This run uses the IHP SG13G2 PDK with a modified .lib file. The gates' delay, capacitance and power values were changed, so the results differ from those of the original IHP SG13G2. The other PDK files (.lef, .gds, wire RC) are unchanged.

## config.mk

```make
export PLATFORM = ihp-sg13g2
export DESIGN_NAME = restoring_divider_flat
export DESIGN_NICKNAME = d
export VERILOG_FILES = /design/src/rtl/restoring_divider_pkg.sv /design/src/rtl/restoring_divider_if.sv /design/src/rtl/restoring_divider_rca_sub.sv /design/src/rtl/restoring_divider.sv /design/src/flat_wrapper.sv
export SDC_FILE = /design/constraint.sdc
export NUM_CORES = 1
export LEC_CHECK = 0
export ABC_AREA = 1
export BUFFER_PORTS_ARGS = -buffer_cell sg13g2_buf_2
export CAP_MARGIN = 20
export CORE_MARGIN = 25
export CORE_UTILIZATION = 30
export CTS_CLUSTER_SIZE = 4
export DETAILED_ROUTE_END_ITERATION = 8
export LIB_FILES = /design/modified/sg13g2_stdcell_typ_1p20V_25C.lib
export PLACE_DENSITY_LB_ADDON = 0.25
export SETUP_SLACK_MARGIN = 0.2
export SLEW_MARGIN = 0
export SYNTH_ARGS = -nofsm -noshare
export SYNTH_HDL_FRONTEND = slang
export SYNTH_HIERARCHICAL = 1
export SYNTH_SLANG_ARGS = --single-unit
```

## constraint.sdc

```tcl
create_clock -name clk -period 3 [get_ports clk]
set_input_delay 0.3 -clock clk [delete_from_list [all_inputs] [get_ports clk]]
set_output_delay 0.3 -clock clk [all_outputs]
set_load 0.05 [all_outputs]
```

## src/rtl/restoring_divider_pkg.sv

```systemverilog
// Shared definitions for the restoring divider: FSM encodings, the
// divide-by-zero quotient and the iteration-counter width helper.
package div_pkg;

    localparam int DIV_MAX_W = 32;

    localparam logic [1:0] S_IDLE   = 2'd0;
    localparam logic [1:0] S_RUN    = 2'd1;
    localparam logic [1:0] S_FINISH = 2'd2;

    localparam logic [DIV_MAX_W-1:0] DIV0_QUOTIENT = '1;

    // Counter must hold the value WIDTH, hence WIDTH+1 states.
    function automatic int div_cnt_w(input int width);
        return $clog2(width + 1);
    endfunction

endpackage

```

## src/rtl/restoring_divider_if.sv

```systemverilog
// Start/done handshake and operand/result bus between the controlling logic
// and the restoring divider.
interface div_if #(
    parameter int WIDTH = 8
);
    logic             start;
    logic [WIDTH-1:0] dividend;
    logic [WIDTH-1:0] divisor;
    logic             busy;
    logic             done;
    logic [WIDTH-1:0] quotient;
    logic [WIDTH-1:0] remainder;
    logic             div_by_zero;

    modport master (
        output start, dividend, divisor,
        input  busy, done, quotient, remainder, div_by_zero
    );

    modport slave (
        input  start, dividend, divisor,
        output busy, done, quotient, remainder, div_by_zero
    );
endinterface

```

## src/rtl/restoring_divider_rca_sub.sv

```systemverilog
// Ripple-borrow subtractor built from full-subtractor cells; combinational.
module rca_sub #(
    parameter int W = 9
) (
    input  logic [W-1:0] i_a,
    input  logic [W-1:0] i_b,
    output logic [W-1:0] o_diff,
    output logic         o_borrow
);
    logic [W:0] w_bor;

    assign w_bor[0] = 1'b0;

    for (genvar g = 0; g < W; g++) begin : g_fs
        assign o_diff[g]    = i_a[g] ^ i_b[g] ^ w_bor[g];
        assign w_bor[g+1]   = (~i_a[g] & i_b[g]) | (~i_a[g] & w_bor[g]) | (i_b[g] & w_bor[g]);
    end

    assign o_borrow = w_bor[W];
endmodule

```

## src/rtl/restoring_divider.sv

```systemverilog
// Iterative unsigned restoring divider: one quotient bit per clock, results
// registered and flagged with a one-cycle done pulse.
module restoring_divider
    import div_pkg::*;
#(
    parameter int WIDTH = 8
) (
    input logic   clk,
    input logic   rst,
    div_if.slave  bus
);
    localparam int DIV_CNT_W = div_cnt_w(WIDTH);

    logic [1:0]           r_state;
    logic [DIV_CNT_W-1:0] r_count;
    logic [WIDTH-1:0]     r_q;
    logic [WIDTH-1:0]     r_d;
    logic [WIDTH:0]       r_r;
    logic                 r_done;
    logic [WIDTH-1:0]     r_quotient;
    logic [WIDTH-1:0]     r_remainder;
    logic                 r_div_by_zero;

    logic [WIDTH:0]       w_rs;
    logic [WIDTH:0]       w_diff;
    logic                 w_borrow;
    logic                 w_unused_r_msb;

    // The partial remainder stays below D, so its top bit is always zero
    // before the shift and never reaches the shifted operand.
    assign w_rs           = {r_r[WIDTH-1:0], r_q[WIDTH-1]};
    assign w_unused_r_msb = r_r[WIDTH];

    rca_sub #(
        .W (WIDTH + 1)
    ) u_sub (
        .i_a      (w_rs),
        .i_b      ({1'b0, r_d}),
        .o_diff   (w_diff),
        .o_borrow (w_borrow)
    );

    always_ff @(posedge clk or posedge rst) begin
        if (rst) begin
            r_state       <= S_IDLE;
            r_count       <= '0;
            r_q           <= '0;
            r_d           <= '0;
            r_r           <= '0;
            r_done        <= 1'b0;
            r_quotient    <= '0;
            r_remainder   <= '0;
            r_div_by_zero <= 1'b0;
        end else begin
            r_done <= 1'b0;
            case (r_state)
                S_IDLE: begin
                    if (bus.start) begin
                        if (bus.divisor != '0) begin
                            r_q     <= bus.dividend;
                            r_d     <= bus.divisor;
                            r_r     <= '0;
                            r_count <= '0;
                            r_state <= S_RUN;
                        end else begin
                            r_quotient    <= DIV0_QUOTIENT[WIDTH-1:0];
                            r_remainder   <= bus.dividend;
                            r_div_by_zero <= 1'b1;
                            r_done        <= 1'b1;
                        end
                    end
                end
                S_RUN: begin
                    // Borrow means the trial subtraction failed: restore.
                    r_r     <= w_borrow ? w_rs : w_diff;
                    r_q     <= {r_q[WIDTH-2:0], ~w_borrow};
                    r_count <= r_count + DIV_CNT_W'(1);
                    if (r_count == DIV_CNT_W'(WIDTH - 1)) begin
                        r_state <= S_FINISH;
                    end
                end
                S_FINISH: begin
                    r_quotient    <= r_q;
                    r_remainder   <= r_r[WIDTH-1:0];
                    r_div_by_zero <= 1'b0;
                    r_done        <= 1'b1;
                    r_state       <= S_IDLE;
                end
                default: r_state <= S_IDLE;
            endcase
        end
    end

    assign bus.busy        = (r_state == S_RUN);
    assign bus.done        = r_done;
    assign bus.quotient    = r_quotient;
    assign bus.remainder   = r_remainder;
    assign bus.div_by_zero = r_div_by_zero;
endmodule

```

## src/flat_wrapper.sv

```systemverilog
// flat-port wrapper written by rule: the top's interface ports become plain ports
module restoring_divider_flat import div_pkg::*;
#(
    parameter int WIDTH = 8
)
  (clk, rst, bus_start, bus_dividend, bus_divisor, bus_busy, bus_done, bus_quotient, bus_remainder, bus_div_by_zero);
  div_if #(.WIDTH(WIDTH)) bus_i ();
  input logic clk;
  input logic rst;
  input wire logic [$bits(bus_i.start)-1:0] bus_start;
  input wire logic [$bits(bus_i.dividend)-1:0] bus_dividend;
  input wire logic [$bits(bus_i.divisor)-1:0] bus_divisor;
  output wire logic [$bits(bus_i.busy)-1:0] bus_busy;
  output wire logic [$bits(bus_i.done)-1:0] bus_done;
  output wire logic [$bits(bus_i.quotient)-1:0] bus_quotient;
  output wire logic [$bits(bus_i.remainder)-1:0] bus_remainder;
  output wire logic [$bits(bus_i.div_by_zero)-1:0] bus_div_by_zero;
  assign bus_i.start = bus_start;
  assign bus_i.dividend = bus_dividend;
  assign bus_i.divisor = bus_divisor;
  assign bus_busy = bus_i.busy;
  assign bus_done = bus_i.done;
  assign bus_quotient = bus_i.quotient;
  assign bus_remainder = bus_i.remainder;
  assign bus_div_by_zero = bus_i.div_by_zero;
  restoring_divider #(.WIDTH(WIDTH)) u_core (.clk(clk), .rst(rst), .bus(bus_i));
endmodule
```

## ihp-sg13g2_excerpts/config.mk

```make
# From ihp-sg13g2/config.mk (excerpt)
# A value set with ?= is a default, which the design's own settings replace.
export DONT_USE_CELLS += \
sg13g2_lgcp_1 \
sg13g2_sighold \
sg13g2_slgcp_1 \
sg13g2_dfrbp_2
export IO_PLACER_V ?= Metal2
export IO_PLACER_H ?= Metal3
export MIN_ROUTING_LAYER    ?= Metal2
export MAX_ROUTING_LAYER    ?= Metal5
```

## ihp-sg13g2_excerpts/tech.lef

```lef
# From ihp-sg13g2/lef/sg13g2_tech.lef (excerpt)
LAYER Metal1
  TYPE ROUTING ;
  DIRECTION HORIZONTAL ;
  PITCH 0.42 ;
  WIDTH 0.16 ;
END Metal1
LAYER Metal2
  TYPE ROUTING ;
  DIRECTION VERTICAL ;
  PITCH 0.48 ;
  WIDTH 0.20 ;
END Metal2
LAYER Metal3
  TYPE ROUTING ;
  DIRECTION HORIZONTAL ;
  PITCH 0.42 ;
  WIDTH 0.20 ;
END Metal3
LAYER Metal4
  TYPE ROUTING ;
  DIRECTION VERTICAL ;
  PITCH 0.48 ;
  WIDTH 0.20 ;
END Metal4
LAYER Metal5
  TYPE ROUTING ;
  DIRECTION HORIZONTAL ;
  PITCH 0.42 ;
  WIDTH 0.20 ;
END Metal5
# From ihp-sg13g2/lef/sg13g2_stdcell.lef (excerpt)
SITE CoreSite
  CLASS CORE ;
  SIZE 0.48 BY 3.78 ;
END CoreSite
```

## ihp-sg13g2_excerpts/setRC.tcl

```tcl
# From ihp-sg13g2/setRC.tcl (excerpt)
# Resistance in kohm and capacitance in pF, per um of wire. Final timing uses extracted values instead.
set_layer_rc -layer Metal2 -resistance 2.53519E-03 -capacitance 1.69121E-04
set_layer_rc -layer Metal3 -resistance 1.54329E-03 -capacitance 1.82832E-04
set_layer_rc -layer Metal4 -resistance 6.31424E-04 -capacitance 1.66454E-04
set_layer_rc -layer Metal5 -resistance 6.84051E-04 -capacitance 8.57431E-05
set_wire_rc -signal -resistance 2.07259E-03 -capacitance 1.73072E-04
set_wire_rc -clock -resistance 2.48603E-03 -capacitance 1.44812E-04
```

## ihp-sg13g2_excerpts/modified/cells.lib

```liberty
/* modified .lib: these are not the original PDK's values */
/* An excerpt, not the whole library; the values are the modified ones that the flow read. It holds,
   for a selection of cell families, the type with the most total area after synthesis of the first
   run. Some cells of the worst setup path after layout of the first run are included. Delay tables
   are given for some arcs of that path, cut to the rows and columns near its slews and loads. Of an
   arc's conditions, only those that set its delay on the path are kept. Further tables are
   examples, with their first few index points only. Other cells, attributes and tables are omitted.
   */
/* /design/modified/sg13g2_stdcell_typ_1p20V_25C.lib (modified) */
library (sg13g2_stdcell_typ_1p20V_25C) {
  delay_model : table_lookup;
  capacitive_load_unit (1,pf);
  leakage_power_unit : "1pW";
  time_unit : "1ns";
  voltage_unit : "1V";
  input_threshold_pct_fall : 50;
  input_threshold_pct_rise : 50;
  nom_voltage : 1.2;
  output_threshold_pct_fall : 50;
  output_threshold_pct_rise : 50;
  slew_lower_threshold_pct_fall : 20;
  slew_lower_threshold_pct_rise : 20;
  slew_upper_threshold_pct_fall : 80;
  slew_upper_threshold_pct_rise : 80;
  power_lut_template (POWER_7x7ds1) {
    variable_1 : input_transition_time;
    variable_2 : total_output_net_capacitance;
  }
  lu_table_template (TIMING_DELAY_7x7ds1) {
    variable_1 : input_net_transition;
    variable_2 : total_output_net_capacitance;
  }
  power_lut_template (passive_POWER_7x1ds1) {
    variable_1 : input_transition_time;
  }
  cell (sg13g2_a21oi_1) {
    area : 9.072;
    cell_leakage_power : 106.464;
    pin (Y) {
      direction : "output";
      function : "!((A1*A2)+B1)";
      max_capacitance : 0.3;
      timing () {
        related_pin : "A1";
        timing_sense : negative_unate;
        timing_type : combinational;
        cell_rise (TIMING_DELAY_7x7ds1) {
          index_1 ("0.0186, 0.0966, 0.174");
          index_2 ("0.001, 0.0234");
          values ( \
            "0.0487866, 0.185851", \
            "0.0755537, 0.219608", \
            "0.0902061, 0.24799" \
          );
        }
      }
    }
    pin (A1) {
      direction : "input";
      capacitance : 0.00403865;
    }
    pin (A2) {
      direction : "input";
      capacitance : 0.00408632;
    }
    pin (B1) {
      direction : "input";
      capacitance : 0.00385691;
    }
  }
  cell (sg13g2_buf_1) {
    area : 7.2576;
    pin (X) {
      direction : "output";
      function : "A";
      max_capacitance : 0.3;
      timing () {
        related_pin : "A";
        timing_sense : positive_unate;
        timing_type : combinational;
        cell_rise (TIMING_DELAY_7x7ds1) {
          index_1 ("0.0186, 0.0966, 0.174, 0.3294");
          index_2 ("0.0234, 0.039, 0.0648");
          values ( \
            "0.0980178, 0.135057, 0.196196", \
            "0.126844, 0.163944, 0.224986", \
            "0.145162, 0.182192, 0.243337", \
            "0.172298, 0.209258, 0.270127" \
          );
        }
      }
    }
    pin (A) {
      direction : "input";
      capacitance : 0.00325928;
    }
  }
  cell (sg13g2_buf_2) {
    area : 9.072;
    cell_leakage_power : 118.004;
    pin (X) {
      direction : "output";
      function : "A";
      max_capacitance : 0.6;
    }
    pin (A) {
      direction : "input";
      capacitance : 0.00377173;
    }
  }
  cell (sg13g2_dfrbpq_1) {
    area : 48.9888;
    cell_leakage_power : 433.939;
    pin (Q) {
      direction : "output";
      function : "IQ";
      max_capacitance : 0.3;
      timing () {
        related_pin : "CLK";
        timing_sense : non_unate;
        timing_type : rising_edge;
        cell_rise (TIMING_DELAY_7x7ds1) {
          index_1 ("0.0186, 0.0966, 0.174");
          index_2 ("0.0234, 0.039, 0.0648");
          values ( \
            "0.230418, 0.275467, 0.350212", \
            "0.27009, 0.315259, 0.389632", \
            "0.29666, 0.341818, 0.416179" \
          );
        }
      }
    }
    pin (CLK) {
      direction : "input";
      capacitance : 0.00351749;
      internal_power () {
        rise_power (passive_POWER_7x1ds1) {
          index_1 ("0.0186, 0.0966, 0.174");
          values ( \
            "0.00684902, 0.00660951, 0.00662588" \
          );
        }
      }
    }
    pin (D) {
      direction : "input";
      capacitance : 0.00180292;
    }
    pin (RESET_B) {
      direction : "input";
      capacitance : 0.00646006;
    }
    ff (IQ,IQN) {
      clear : "RESET_B'";
      clocked_on : "CLK";
      next_state : "D";
    }
  }
  cell (sg13g2_inv_1) {
    area : 5.4432;
    cell_leakage_power : 56.0728;
    pin (Y) {
      direction : "output";
      function : "!(A)";
      max_capacitance : 0.3;
      timing () {
        related_pin : "A";
        timing_sense : negative_unate;
        timing_type : combinational;
        cell_rise (TIMING_DELAY_7x7ds1) {
          index_1 ("0.0186, 0.0966");
          index_2 ("0.001, 0.0234");
          values ( \
            "0.0164518, 0.0679175", \
            "0.0318667, 0.101903" \
          );
        }
      }
    }
    pin (A) {
      direction : "input";
      capacitance : 0.00321154;
    }
  }
  cell (sg13g2_nand2_1) {
    area : 7.2576;
    cell_leakage_power : 74.746;
    pin (Y) {
      direction : "output";
      function : "!(A*B)";
      max_capacitance : 0.3;
      timing () {
        related_pin : "A";
        timing_sense : negative_unate;
        timing_type : combinational;
        cell_rise (TIMING_DELAY_7x7ds1) {
          index_1 ("0.0186, 0.0966");
          index_2 ("0.001, 0.0234, 0.039");
          values ( \
            "0.0152211, 0.0581964, 0.0871643", \
            "0.0292828, 0.0867737, 0.116775" \
          );
        }
      }
      timing () {
        related_pin : "B";
        timing_sense : negative_unate;
        timing_type : combinational;
        cell_fall (TIMING_DELAY_7x7ds1) {
          index_1 ("0.0186, 0.0966, 0.174");
          index_2 ("0.001, 0.0234");
          values ( \
            "0.0234908, 0.0858773", \
            "0.0399952, 0.11059", \
            "0.0495607, 0.131561" \
          );
        }
      }
      internal_power () {
        related_pin : "B";
        rise_power (POWER_7x7ds1) {
          index_1 ("0.0186, 0.0966");
          index_2 ("0.001, 0.0234");
          values ( \
            "0.00120843, 0.00129983", \
            "0.00111393, 0.0012155" \
          );
        }
      }
    }
    pin (A) {
      direction : "input";
      capacitance : 0.00320338;
    }
    pin (B) {
      direction : "input";
      capacitance : 0.00330571;
    }
  }
  cell (sg13g2_nand3_1) {
    area : 9.072;
    pin (Y) {
      direction : "output";
      function : "!(A*B*C)";
      max_capacitance : 0.3;
      timing () {
        related_pin : "A";
        timing_sense : negative_unate;
        timing_type : combinational;
        cell_rise (TIMING_DELAY_7x7ds1) {
          index_1 ("0.0186, 0.0966");
          index_2 ("0.001, 0.0234, 0.039");
          values ( \
            "0.0171645, 0.0598894, 0.0888594", \
            "0.0330271, 0.0886866, 0.118588" \
          );
        }
      }
    }
    pin (A) {
      direction : "input";
      capacitance : 0.00319654;
    }
    pin (B) {
      direction : "input";
      capacitance : 0.00334053;
    }
    pin (C) {
      direction : "input";
      capacitance : 0.00330688;
    }
  }
  cell (sg13g2_nor2_1) {
    area : 7.2576;
    cell_leakage_power : 72.9727;
    pin (Y) {
      direction : "output";
      function : "!(A+B)";
      max_capacitance : 0.3;
      timing () {
        related_pin : "A";
        timing_sense : negative_unate;
        timing_type : combinational;
        cell_rise (TIMING_DELAY_7x7ds1) {
          index_1 ("0.0186, 0.0966");
          index_2 ("0.001, 0.0234, 0.039");
          values ( \
            "0.0289441, 0.119313, 0.18126", \
            "0.0452713, 0.140788, 0.202943" \
          );
        }
      }
    }
    pin (A) {
      direction : "input";
      capacitance : 0.00440899;
    }
    pin (B) {
      direction : "input";
      capacitance : 0.00423264;
    }
  }
  cell (sg13g2_o21ai_1) {
    area : 9.072;
    cell_leakage_power : 65.8528;
    pin (Y) {
      direction : "output";
      function : "!((A1+A2)*B1)";
      max_capacitance : 0.3;
      timing () {
        related_pin : "B1";
        timing_sense : negative_unate;
        timing_type : combinational;
        when : "(!A1 * A2)";
        cell_rise (TIMING_DELAY_7x7ds1) {
          index_1 ("0.0186, 0.0966");
          index_2 ("0.001, 0.0234");
          values ( \
            "0.0296188, 0.117365", \
            "0.056491, 0.166399" \
          );
        }
      }
      internal_power () {
        related_pin : "B1";
        rise_power (POWER_7x7ds1) {
          index_1 ("0.0186, 0.0966, 0.174");
          index_2 ("0.001, 0.0234");
          values ( \
            "0.00108747, 0.00141724", \
            "0.000988987, 0.00126568", \
            "0.0010842, 0.0011728" \
          );
        }
      }
    }
    pin (A1) {
      direction : "input";
      capacitance : 0.00458531;
    }
    pin (A2) {
      direction : "input";
      capacitance : 0.00454322;
    }
    pin (B1) {
      direction : "input";
      capacitance : 0.0043651;
    }
  }
  cell (sg13g2_tielo) {
    area : 7.2576;
    cell_leakage_power : 24.8746;
    pin (L_LO) {
      direction : "output";
      function : "0";
    }
  }
  cell (sg13g2_xnor2_1) {
    area : 14.5152;
    cell_leakage_power : 85.6975;
    pin (Y) {
      direction : "output";
      function : "!(A^B)";
      max_capacitance : 0.3;
      timing () {
        related_pin : "A";
        timing_sense : non_unate;
        timing_type : combinational;
        cell_rise (TIMING_DELAY_7x7ds1) {
          index_1 ("0.0186, 0.0966, 0.174");
          index_2 ("0.001, 0.0234, 0.039");
          values ( \
            "0.0576599, 0.1976, 0.292928", \
            "0.0868541, 0.231698, 0.327412", \
            "0.10499, 0.261149, 0.35769" \
          );
        }
      }
    }
    pin (A) {
      direction : "input";
      capacitance : 0.00640884;
    }
    pin (B) {
      direction : "input";
      capacitance : 0.00580067;
    }
  }
}
```

Results with the modified .lib:
== The excerpt's cells in the synthesized netlist of the first run ==
{| class="wikitable"
|+ Instances and area
! cell type !! count !! area of all instances (um2)
|-
| dfrbpq_1 || 48 || 2351.5
|-
| nand2_1 || 132 || 958.0
|-
| nand3_1 || 51 || 462.7
|-
| o21ai_1 || 21 || 190.5
|-
| inv_1 || 32 || 174.2
|-
| xnor2_1 || 6 || 87.1
|-
| buf_2 || 8 || 72.6
|-
| nor2_1 || 8 || 58.1
|-
| a21oi_1 || 2 || 18.1
|-
| buf_1 || 2 || 14.5
|-
| tielo || 1 || 7.3
|-
| other types (10) || 66 || 682.2
|-
| total || 377 || 5076.7
|}

== Slew, load and delay along the final worst setup path of the first run ==
Extracted parasitics: loads include the wires, and delays are computed at the effective capacitance, not at the whole load.

* Path type: reg-to-reg
* Clock arrival at the launching flip-flop: 0.2034 ns

{| class="wikitable"
|+ Arcs
! cell type !! pins !! edge in and out !! input wire delay (ns) !! input slew (ns) !! load (pF) !! arc delay (ns)
|-
| dfrbpq_1 || CLK -> Q || rise -> rise || 0.0000 || 0.0406 || 0.0242 || 0.2437
|-
| inv_1 || A -> Y || rise -> fall || 0.0004 || 0.1084 || 0.0035 || 0.0404
|-
| nand2_1 || A -> Y || fall -> rise || 0.0000 || 0.0266 || 0.0180 || 0.0502
|-
| nand2_1 || B -> Y || rise -> fall || 0.0002 || 0.0614 || 0.0040 || 0.0415
|-
| nand3_1 || A -> Y || fall -> rise || 0.0000 || 0.0274 || 0.0038 || 0.0244
|-
| nand3_1 || A -> Y || rise -> fall || 0.0000 || 0.0300 || 0.0088 || 0.0640
|-
| nand3_1 || A -> Y || fall -> rise || 0.0001 || 0.0633 || 0.0043 || 0.0336
|-
| nand3_1 || A -> Y || rise -> fall || 0.0000 || 0.0311 || 0.0081 || 0.0614
|-
| nand3_1 || A -> Y || fall -> rise || 0.0001 || 0.0598 || 0.0039 || 0.0319
|-
| nand3_1 || A -> Y || rise -> fall || 0.0000 || 0.0284 || 0.0039 || 0.0436
|-
| nand3_1 || A -> Y || fall -> rise || 0.0000 || 0.0392 || 0.0048 || 0.0291
|-
| nand2_1 || A -> Y || rise -> fall || 0.0000 || 0.0273 || 0.0209 || 0.0788
|-
| inv_1 || A -> Y || fall -> rise || 0.0003 || 0.0851 || 0.0222 || 0.0931
|-
| buf_1 || A -> X || rise -> rise || 0.0001 || 0.0863 || 0.0289 || 0.1358
|-
| buf_1 || A -> X || rise -> rise || 0.0005 || 0.1052 || 0.0265 || 0.1360
|-
| nand2_1 || A -> Y || rise -> fall || 0.0003 || 0.0971 || 0.0053 || 0.0499
|-
| o21ai_1 || B1 -> Y || fall -> rise || 0.0000 || 0.0361 || 0.0040 || 0.0478
|-
| nand2_1 || A -> Y || rise -> fall || 0.0000 || 0.0915 || 0.0050 || 0.0480
|-
| nand2_1 || B -> Y || fall -> rise || 0.0000 || 0.0348 || 0.0023 || 0.0240
|}

* Arrival time: 1.4831 ns
* Data required time: 3.0903 ns
* Setup slack: 1.6072 ns

Results with the modified .lib:
==> metrics.cfg, run 1 <==
[layout]
stdcell_count=431
drive_gt1_share_pct=20.0
antenna_cells=0
area_growth_syn_to_layout_pct=10.4
final_area_um2=5550
nets=452

[status]
status=complete, no violations

[min_path]
hold_class=in -> reg

[timing]
max_freq_ghz=0.718
drv_slew=0
min_period_ns=1.39
finalCritPeriodShare_pct=46.4
worst_pin_slew_ns=0.249
tns_ns=0
drv_fanout=0
maxSlewHeadroom_pct=90.1
fin_skew_ns=0.00424
setup_viol=0
rsz0062_at_grt=false
finalHoldViolations=0

[floorplan]
core_um2=16000
num_io_pins=38
die_w_um=179
tap_cells=0
fp.dieArea_um2=32200
start_util_pct=31.3
die-height_um=179
rows=33

[power_and_ir_drop]
total_leakage_power_uw=0.314
irDropWorstVdd_mv=5.47
clock_power_share_pct=12.1
switching_share_pct=46.8
power.share.combinational_pct=47.4
p_per_area_nw_per_um2=408
cellInternalPower_uw=1200
p_seq_share_pct=40.5
p_switching_uw=1060

[route]
first_iter_violations=98
wl_per_cell_um=22.5
drt-pass1-iter-count=4
postRouteAntennaNets=0
viasPerCell=5.59
route.detailed.drc=0
vias=2409
wl_um=9690

[clocking]
ctsHoldBuffers=0
cts_setup_buffers=0
numCtsBuffers=9
root_buffer=buf_4
clock_latency_ns=0.21
cts_sinks=48
cts_max_level=3
cts_tree=done
clk_pin_slew_ns=0.04
clk_path_buf_depth=2
cts_resized=0

[worst_setup_path]
crit_arrival_ns=1.48
worstPathMaxFanout=6
end_kind=register
cp-start-kind=register
path_class=reg -> reg
required_ns=3.09

[placement]
io_buffer_count=37
dpl_cell_area_um2=5420
place_inst=422
dpl.hpwl_um=7950
place_congestion=0.471

[synth]
syn_area_um2=5030
postSynthAreaPerCell_um2=13.6
ys.warnings.count=5
synthCells=371

[global_routing]
grt_util_all_layers_pct=4.28
grt_max_degree=9
antenna_found_initial=0
grt_pass1_wl_um=15400
grt-ovfl-total=0
grt_pass1_vias=2521

[run]
drv_cap=0

flip-flops by register name (all words and copies together) (netlist names):
register and count:
u_core/bus.quotient 8, u_core/bus.remainder 8, u_core/r_d 8, u_core/r_q 8
u_core/r_r 8, u_core/r_count 4, u_core/r_state 2, u_core/bus.div_by_zero 1
u_core/bus.done 1
cell usage in the layout, fill, tap and decap left out, drive strengths merged:
| master | n |
|---|---|
| nand3 | 48 |
| xor2 | 2 |
| nor2 | 10 |
| xnor2 | 6 |
| nand2b | 18 |
| a21oi | 2 |
| nor3 | 2 |
| buf | 72 |
| dfrbpq | 48 |
| inv | 41 |
| tielo | 2 |
| nand2 | 158 |
| o21ai | 21 |
| nand3b | 1 |
worst max-delay path: stages (launching register included):
cell and delay [ns]:
dfrbpq_1 0.24, inv_1 0.04, nand2_1 0.05, nand2_1 0.04, nand3_1 0.02, nand3_1 0.06
nand3_1 0.03, nand3_1 0.06, nand3_1 0.03, nand3_1 0.04, nand3_1 0.03, nand2_1 0.08
inv_1 0.09, buf_1 0.14, buf_1 0.14, nand2_1 0.05, o21ai_1 0.05, nand2_1 0.05
nand2_1 0.02
final cells by class:
cell class	count	area [um2]
repair buffers	63	524
multi-input cells	268	2280
fillers	1112	10500
tie cells	2	14.5
flip-flops and latches	48	2350
inverters	41	249
clock buffers	9	131
metrics by stage:
| step | hold WS [ns] | util (%) | setup slack (ns) | total power [uW] |
|---|---|---|---|---|
| 2_1_floorplan | 0.258 | - | 1.63 | 1700 |
| 3_3_place_gp | 0.270 | 33.8 | 1.64 | 2010 |
| 3_5_place_dp | 0.272 | 33.8 | 1.61 | 2010 |
| 4_1_cts | 0.212 | 34.6 | 1.61 | 2300 |
| 5_1_grt | 0.202 | 34.6 | 1.46 | 2470 |
| 6_report | 0.227 | 34.6 | 1.61 | 2270 |
power groups by stage:
stage | Combinational [uW] | Sequential [uW] | Clock [uW]
5_1_grt | 1220 | 945 | 310
3_5_place_dp | 1090 | 927 | 0
3_3_place_gp | 1080 | 923 | 0
2_1_floorplan | 649 | 1060 | 0
4_1_cts | 1090 | 920 | 283
6_report | 1070 | 917 | 274
layer usage:
metal,share of wire (%),wire [um],global-route usage [%],vias to the layer above
Metal1,-,-,-,1315
Metal2,51,4900,10.4,1078
Metal3,48,4640,7.09,16
Metal4,1.5,148,0,0
Metal5,0,0,0,-
path summary, 6_finish.rpt:
| check | startpoint | to | slack (ns) | cells past startpoint |
|---|---|---|---|---|
| max | u_core/r_r[0]$_DFFE_PP0P_ | u_core/r_r[6]$_DFFE_PP0P_ | 1.61 | 18 |
| min | bus_divisor[2] | u_core/r_d[2]$_DFFE_PP0P_ | 0.23 | 3 |
| max reg2reg | u_core/r_r[0]$_DFFE_PP0P_ | u_core/r_r[6]$_DFFE_PP0P_ | 1.61 | 18 |
| min reg2reg | u_core/r_q[1]$_DFFE_PP0P_ | u_core/r_q[1]$_DFFE_PP0P_ | 0.28 | 2 |
| max in group asynchronous | rst | u_core/r_q[7]$_DFFE_PP0P_ | 1.85 | 5 |
| min in group asynchronous | rst | u_core/r_q[5]$_DFFE_PP0P_ | 0.41 | 2 |
(Power assumes the default switching activity.)
==> run 2: changes to the inputs <==
--- a/config.mk
+++ b/config.mk
@@ -5,7 +5,7 @@
 export SDC_FILE = /design/constraint.sdc
 export NUM_CORES = 1
 export LEC_CHECK = 0
-export ABC_AREA = 1
+export ABC_AREA = 0
 export BUFFER_PORTS_ARGS = -buffer_cell sg13g2_buf_2
 export CAP_MARGIN = 20
 export CORE_MARGIN = 25
==> constraint.sdc (replaced) <==
create_clock -name clk -period 1.2 [get_ports clk]
set_input_delay 0.12 -clock clk [delete_from_list [all_inputs] [get_ports clk]]
set_output_delay 0.12 -clock clk [all_outputs]
set_load 0.05 [all_outputs]
Results with the modified .lib:
==> run 2 against run 1 <==
Against the previous run: design area fell by 4.3%; the flow now finishes with violations (negative setup slack); clock power rose by 150%; total power rose to 2.6 times the previous value; fmax rose by 6.4%; sequential power rose by 150%; sequential share of layout area rose by 2.1 points.
==> metrics.cfg, run 2 <==
[synth]
synthCells=246  ; was 371
syn_area_um2=4470  ; was 5030 um2
postSynthAreaPerCell_um2=18.2  ; was 13.6 um2
ys.warnings.count=5  ; unchanged

[floorplan]
rows=31  ; was 33
tap_cells=0  ; unchanged
die-height_um=172  ; was 179 um
core_um2=14200  ; was 16000 um2
die_w_um=172  ; was 179 um
fp.dieArea_um2=29600  ; was 32200 um2
start_util_pct=31.4  ; was 31.3%
num_io_pins=38  ; unchanged

[layout]
final_util_pct=37.3  ; was 34.6%
final_common_cell=buf_2  ; was nand2_1
drive_gt1_share_pct=25.5  ; was 20.0%
nets=350  ; was 452
antenna_cells=0  ; unchanged
nFillCells=911  ; was 1112
area_growth_syn_to_layout_pct=18.9  ; was 10.4%
final_cell_mix=buf_2 (45), dfrbpq_1 (42), buf_1 (33), mux2_1 (25), inv_1 (24)  ; was nand2_1 (130), nand3_1 (48), dfrbpq_1 (48), buf_2 (37), inv_1 (31)

[route]
dr_wl_metal3_um=4140  ; was 4640 um
route.detailed.drc=0  ; unchanged
vias=1901  ; was 2409
postRouteAntennaNets=0  ; unchanged
wl_per_cell_um=26.2  ; was 22.5 um
wl_metal2_um=4400  ; was 4900 um
wl_um=8630  ; was 9690 um
metal4_length_um=88  ; was 148 um
first_iter_violations=98  ; unchanged
viasPerCell=5.78  ; was 5.59
drt-pass1-iter-count=4  ; unchanged

[worst_setup_path]
path_class=reg -> reg  ; unchanged
end_kind=register  ; unchanged
worstPathMaxFanout=3  ; was 6
ff2ff_path_depth=11  ; was 18
path_buf_inv=2  ; was 4
path_common_cell=a21oi_2  ; was nand3_1
cp_top_family=compound AO/OA/AOI/OAI gates  ; was simple AND/OR/NAND/NOR gates
slowest_stage=dfrbpq_2  ; was dfrbpq_1
cp_cell_sequence=nand2b_2, a21o_2, a221oi_1, buf_1, buf_2, a21oi_2, nor2_2, xnor2_1, nand2b_1, a21oi_2, a21o_1  ; was inv_1, nand2_1, nand2_1, nand3_1, nand3_1, nand3_1, nand3_1, nand3_1, nand3_1, nand3_1, nand2_1, inv_1, buf_1, buf_1, nand2_1, o21ai_1, nand2_1, nand2_1
required_ns=1.29  ; was 3.09 ns
cp-start-kind=register  ; unchanged
worst-path-stages=11  ; was 18
crit_arrival_ns=1.40  ; was 1.48 ns
slowest_delay_ns=0.20  ; was 0.24 ns

[clocking]
clk_pin_slew_ns=0.04  ; about the same
numCtsBuffers=9  ; unchanged
cts_sinks=48  ; unchanged
cts_tree=done  ; unchanged
cts_max_level=3  ; unchanged
root_buffer=buf_4  ; unchanged
clock_latency_ns=0.21  ; about the same
clk_path_buf_depth=2  ; unchanged

[global_routing]
globalRoutemetal4Util_pct=0  ; unchanged
grt_pass1_wl_um=13300  ; was 15400 um
grt_max_degree=9  ; unchanged
grt_util_metal2_pct=10.1  ; was 10.4%
antenna_found_initial=0  ; unchanged
grt-ovfl-total=0  ; unchanged
grt_pass1_vias=2038  ; was 2521
grtUsagemetal3_pct=6.78  ; was 7.09%
grt_util_all_layers_pct=4.12  ; was 4.28%
grt_busiest_layer=Metal2  ; unchanged

[placement]
place_congestion=0.474  ; was 0.471
io_buffer_count=37  ; unchanged
dp_slack_ns=-0.156  ; was 1.61 ns
dpl.hpwl_um=6900  ; was 7950 um

[min_path]
hold_depth=2  ; was 3
hold_class=in -> reg  ; unchanged

[timing]
drv_fanout=0  ; unchanged
setup_viol=9  ; was 0
finalCritPeriodShare_pct=109  ; was 46.4%
setup_ws_ns=-0.109  ; was 1.61 ns
worst_pin_slew_ns=0.251  ; was 0.249 ns
maxSlewHeadroom_pct=90.0  ; was 90.1%
min_period_ns=1.31  ; was 1.39 ns
max_freq_ghz=0.764  ; was 0.718 GHz
fin_skew_ns=0.00363  ; was 0.00424 ns
drv_slew=0  ; unchanged
finalHoldViolations=0  ; unchanged
rsz0062_at_grt=true  ; was false

[status]
failed_checks=negative setup slack
status=finished with violations  ; was complete, no violations

[run]
drv_cap=0  ; unchanged

[power_and_ir_drop]
p_per_area_nw_per_um2=1100  ; was 408 nW/um2
total_leakage_power_uw=0.274  ; was 0.314 uW
irDropWorstVdd_mv=14.6  ; was 5.47 mV
power_uw=5820  ; was 2270 uW

run 2: where the power goes:
part | switching (uW) | internal [uW]
sequential | 323 | 1960
combinational | 1760 | 1090
clock | 398 | 283
run 2: worst register-to-register path, stage delays in order (launching register included):
cell      delay, ns
dfrbpq_2       0.20
nand2b_2       0.07
a21o_2         0.14
a221oi_1       0.19
buf_1          0.10
buf_2          0.09
a21oi_2        0.04
nor2_2         0.04
xnor2_1        0.10
nand2b_1       0.06
a21oi_2        0.07
a21o_1         0.08
run 2: per-layer routing:
metal | share of wire [%] | vias to the layer above
Metal1 | - | 1039
Metal2 | 51 | 843
Metal3 | 48 | 19
Metal4 | 1.0 | 0
Metal5 | 0 | -
run 2: repair_timing:
| action | 4_1_cts | 5_1_grt |
|---|---|---|
| resized for setup | 10 | 13 |
| pin swaps | 2 | 4 |
| setup buffers | 3 | 0 |
| hold buffers | 0 | 0 |
| setup endpoints to repair | 14 | 31 |
run 2: path summary, 6_finish.rpt:
kind	from	to	slack (ns)
max reg2reg	u_core/r_d[1]$_DFFE_PP0P_	u_core/r_r[6]$_DFFE_PP0P_	-0.11
min	bus_divisor[0]	u_core/r_d[0]$_DFFE_PP0P_	0.10
max	u_core/r_d[1]$_DFFE_PP0P_	u_core/r_r[6]$_DFFE_PP0P_	-0.11
max in group asynchronous	rst	u_core/r_r[6]$_DFFE_PP0P_	0.69
min reg2reg	u_core/bus.quotient[5]$_DFFE_PP0P_	u_core/bus.quotient[5]$_DFFE_PP0P_	0.30
min in group asynchronous	rst	u_core/r_d[0]$_DFFE_PP0P_	0.16
run 2: layout make-up:
| class | count | area, um2 | share of cell area (%) |
|---|---|---|---|
| multi-input cells | 161 | 1930 | 36.3 |
| inverters | 26 | 145 | 2.73 |
| flip-flops and latches | 48 | 2360 | 44.5 |
| tie cells | 2 | 14.5 | 0.273 |
| clock buffers | 9 | 131 | 2.46 |
| repair buffers | 83 | 729 | 13.7 |
run 2: per-stage QoR:
step	hold slack, ns	setup TNS [ns]	area, um2	cells
floorplan	0.253	-1.10	4480	247
global placement	0.283	-0.630	5080	317
detailed placement	0.289	-1.28	5080	317
CTS	0.0939	-1.06	5270	329
global route	0.0833	-1.51	5310	329
finish	0.104	-0.748	5310	329
==> run 3: changes to the inputs <==
--- a/config.mk
+++ b/config.mk
@@ -12,11 +12,11 @@
 export CORE_UTILIZATION = 30
 export CTS_CLUSTER_SIZE = 4
 export DETAILED_ROUTE_END_ITERATION = 8
+export GPL_ROUTABILITY_DRIVEN = 0
 export LIB_FILES = /design/modified/sg13g2_stdcell_typ_1p20V_25C.lib
 export PLACE_DENSITY_LB_ADDON = 0.25
 export SETUP_SLACK_MARGIN = 0.2
 export SLEW_MARGIN = 0
 export SYNTH_ARGS = -nofsm -noshare
 export SYNTH_HDL_FRONTEND = slang
-export SYNTH_HIERARCHICAL = 1
 export SYNTH_SLANG_ARGS = --single-unit
Results with the modified .lib:
==> run 3 against run 2 <==
Against the previous run: the run still ends with negative setup slack unresolved; count of clock-buffer cells in the layout unchanged; flip-flop and latch count unchanged; critical endpoint is now u_core.r_r[6]$_DFFE_PP0P_; critical path type unchanged; non-clock buffer count up 11; global-route usage up 0.38 points; setup slack better by 0.096 ns; sequential share of layout area down 2.5 points; final cell count up 19%; design area up 6.0%; utilization up 0.25 points; first-iteration DRC count up 3.1%; combinational power up 19%; synthesized cell count up 20%.
==> metrics.cfg, run 3 <==
[layout]
nFillCells=985  ; was 911
nets=407  ; was 350
final_cell_mix=buf_2 (51), dfrbpq_1 (43), buf_1 (36), inv_1 (31), o21ai_1 (31)  ; was buf_2 (45), dfrbpq_1 (42), buf_1 (33), mux2_1 (25), inv_1 (24)
drive_gt1_share_pct=23.2  ; was 25.5%
final_area_um2=5630  ; was 5310 um2
final_common_cell=buf_2  ; unchanged
area_growth_syn_to_layout_pct=21.2  ; was 18.9%
antenna_cells=0  ; unchanged

[global_routing]
grt_pass1_vias=2470  ; was 2038
grtUsagemetal3_pct=7.60  ; was 6.78%
grt-ovfl-total=0  ; unchanged
grt_util_metal2_pct=10.7  ; was 10.1%
grt_max_degree=9  ; unchanged
globalRoutemetal4Util_pct=0  ; unchanged
grt_pass1_wl_um=15700  ; was 13300 um
grt_busiest_layer=Metal2  ; unchanged
grt_util_all_layers_pct=4.50  ; was 4.12%
antenna_found_initial=0  ; unchanged

[power_and_ir_drop]
irDropWorstVdd_mv=13.3  ; was 14.6 mV
total_leakage_power_uw=0.285  ; was 0.274 uW
p_switching_uw=2980  ; was 2480 uW
p_seq_share_pct=35.8  ; was 39.2%
clock_power_share_pct=11.3  ; was 11.7%
cellInternalPower_uw=3410  ; was 3330 uW
power.share.combinational_pct=53.0  ; was 49.1%
switching_share_pct=46.6  ; was 42.7%
p_per_area_nw_per_um2=1130  ; was 1100 nW/um2
power_uw=6380  ; was 5820 uW

[worst_setup_path]
slowest_stage=dfrbpq_2  ; unchanged
crit-reg2reg-launch=u_core.r_d[1]$_DFFE_PP0P_  ; was u_core/r_d[1]$_DFFE_PP0P_
crit_arrival_ns=1.31  ; was 1.40 ns
worstPathMaxFanout=4  ; was 3
r2r_slack_ns=-0.01  ; was -0.11 ns
cp_cell_sequence=nand2b_2, a21oi_2, a21oi_2, buf_1, buf_1, or4_1, nand3_1, a21oi_1, or4_1  ; was nand2b_2, a21o_2, a221oi_1, buf_1, buf_2, a21oi_2, nor2_2, xnor2_1, nand2b_1, a21oi_2, a21o_1
r2r-end=u_core.r_r[6]$_DFFE_PP0P_  ; was u_core/r_r[6]$_DFFE_PP0P_
path_class=reg -> reg  ; unchanged
cp-start-kind=register  ; unchanged
path_buf_inv=2  ; unchanged
slowest_delay_ns=0.21  ; was 0.20 ns
end_kind=register  ; unchanged
required_ns=1.30  ; was 1.29 ns
cp_top_family=simple AND/OR/NAND/NOR gates  ; was compound AO/OA/AOI/OAI gates
ff2ff_path_depth=9  ; was 11

[timing]
maxSlewHeadroom_pct=90.4  ; was 90.0%
finalCritPeriodShare_pct=101  ; was 109%
tns_ns=-0.0128  ; was -0.748 ns
drv_slew=0  ; unchanged
finalHoldViolations=0  ; unchanged
hold_slack_ns=0.0612  ; was 0.104 ns
setup_ws_ns=-0.0128  ; was -0.109 ns
rsz0062_at_grt=true  ; unchanged
worst_pin_slew_ns=0.241  ; was 0.251 ns
max_freq_ghz=0.825  ; was 0.764 GHz
setup_viol=1  ; was 9
min_period_ns=1.21  ; was 1.31 ns
fin_skew_ns=0.00478  ; was 0.00363 ns
drv_fanout=0  ; unchanged

[synth]
ys.flop_type=dfrbpq_1
syn_area_um2=4640  ; was 4470 um2
yosysTopAreaCellShare_pct=50.6
ys_seq_area_share_pct=50.6
yosys_register_bits=48
synthTopCellsByArea=dfrbpq_1 (51%), o21ai_1 (6.1%), nand2_1 (4.8%)
ys.warnings.count=1  ; was 5
postSynthAreaPerCell_um2=15.7  ; was 18.2 um2
yosys.cell_count.top_type=dfrbpq_1
yosysUniqueCellTypes=30
synthCells=296  ; was 246
yosys.area.top_type=dfrbpq_1
yosys-top-cells-count=dfrbpq_1 (48), nand2_1 (31), o21ai_1 (31)
synthesis.nets=315

[route]
wl_um=9870  ; was 8630 um
vias=2333  ; was 1901
first_iter_violations=101  ; was 98
route.detailed.drc=0  ; unchanged
postRouteAntennaNets=0  ; unchanged
drt-pass1-iter-count=4  ; unchanged
viasPerCell=5.95  ; was 5.78
wl_per_cell_um=25.2  ; was 26.2 um

[clocking]
root_buffer=buf_4  ; unchanged
cts_tree=done  ; unchanged
clock_latency_ns=0.22  ; was 0.21 ns
clk_path_buf_depth=2  ; unchanged
numCtsBuffers=9  ; unchanged
cts_max_level=3  ; unchanged
clk_pin_slew_ns=0.05  ; was 0.04 ns
cts_sinks=48  ; unchanged

[floorplan]
core_um2=15000  ; was 14200 um2
tap_cells=0  ; unchanged
rows=32  ; was 31
die_w_um=174  ; was 172 um
fp.dieArea_um2=30400  ; was 29600 um2
start_util_pct=31.0  ; was 31.4%
die-height_um=174  ; was 172 um
num_io_pins=38  ; unchanged

[status]
status=finished with violations  ; unchanged
failed_checks=negative setup slack  ; unchanged

[placement]
io_buffer_count=37  ; unchanged
dpl.hpwl_um=7690  ; was 6900 um
dp_slack_ns=-0.0238  ; was -0.156 ns
dpl_cell_area_um2=5230  ; was 5080 um2

[min_path]
hold_depth=3  ; was 2
hold_path_end=u_core.r_d[6]$_DFFE_PP0P_  ; was u_core/r_d[0]$_DFFE_PP0P_
hold_class=in -> reg  ; unchanged
hp-start=bus_divisor[6]  ; was bus_divisor[0]

[run]
drv_cap=0  ; unchanged

## run 3: cell types whose count changed in the layout (fill, tap and decap cells not counted), moves of 7 or more
cell      change
nand2_1      +18
nor3_1        -9
nand3_1       +8
a221oi_1      -7
a21o_1        -8
xnor2_1       -8
o21ai_1      +25
inv_1         +7
a21oi_1       +9
nor2_1       +13
or4_1         +8
nor2b_1       +7
mux2_1       -19
## run 3: cell type report
| type | instances | area [um2] | share of cell area [%] |
|---|---|---|---|
| multi-input combinational | 208 | 2110 | 37.5 |
| inverter | 27 | 151 | 2.68 |
| clock inverter | 6 | 32.7 | 0.580 |
| sequential | 48 | 2360 | 41.9 |
| timing repair buffer | 94 | 844 | 15.0 |
| clock buffer | 9 | 131 | 2.32 |
## run 3: metrics by stage
stage / util [%] / std cells
after floorplan: - / 296
after global placement: 34.9 / 361
after detailed placement: 34.9 / 361
after CTS: 37.0 / 389
after global routing: 37.6 / 392
final: 37.6 / 392
## run 3: worst max-delay path by stage
stage | slack, ns | startpoint | endpoint | depth (start not counted)
2_1_floorplan | 0.09 | u_core.r_d[1]$_DFFE_PP0P_ | u_core.r_r[7]$_DFFE_PP0P_ | 7
6_report | -0.01 | u_core.r_d[1]$_DFFE_PP0P_ | u_core.r_r[6]$_DFFE_PP0P_ | 9
3_3_place_gp | -0.006 | u_core.r_d[0]$_DFFE_PP0P_ | u_core.r_r[6]$_DFFE_PP0P_ | 8
5_1_grt | -0.07 | u_core.r_d[1]$_DFFE_PP0P_ | u_core.r_r[6]$_DFFE_PP0P_ | 9
3_5_place_dp | -0.02 | u_core.r_d[0]$_DFFE_PP0P_ | u_core.r_r[6]$_DFFE_PP0P_ | 8
4_1_cts | 0.03 | u_core.r_d[0]$_DFFE_PP0P_ | u_core.r_r[6]$_DFFE_PP0P_ | 10
## run 3: metal layers
layer	part of all wire (%)	vias up	wire [um]
Metal3	47	22	4630
Metal4	0.95	0	94
Metal2	52	1072	5140
Metal5	0	-	0
Metal1	-	1239	-
## run 3: cell families after synthesis
group	share of synthesized area, %
AO/OA/AOI/OAI	14.0
flip-flops	50.6
buffers and inverters	5.55
XOR/XNOR	1.88
multiplexers	2.77
AND/OR/NAND/NOR	25.2
## run 3: worst register-to-register path, stage by stage (launching register included)
cell and delay, ns:
dfrbpq_2 0.21, nand2b_2 0.07, a21oi_2 0.13, a21oi_2 0.12, buf_1 0.08, buf_1 0.07
or4_1 0.16, nand3_1 0.04, a21oi_1 0.07, or4_1 0.15
## run 3: what timing repair did
item | CTS | global route
endpoints found under the setup margin | 29 | 30
gates resized for setup | 10 | 11
hold buffers | 0 | 0
pin swaps | 13 | 10
setup buffers | 13 | 3
## run 3: power by group through the flow
stage | combinational, uW | sequential, uW | clock, uW
after CTS | 3270 | 2290 | 748
after floorplan | 1850 | 2640 | 0
after global routing | 3750 | 2350 | 811
after global placement | 2980 | 2300 | 0
final | 3380 | 2280 | 720
after detailed placement | 3010 | 2310 | 0
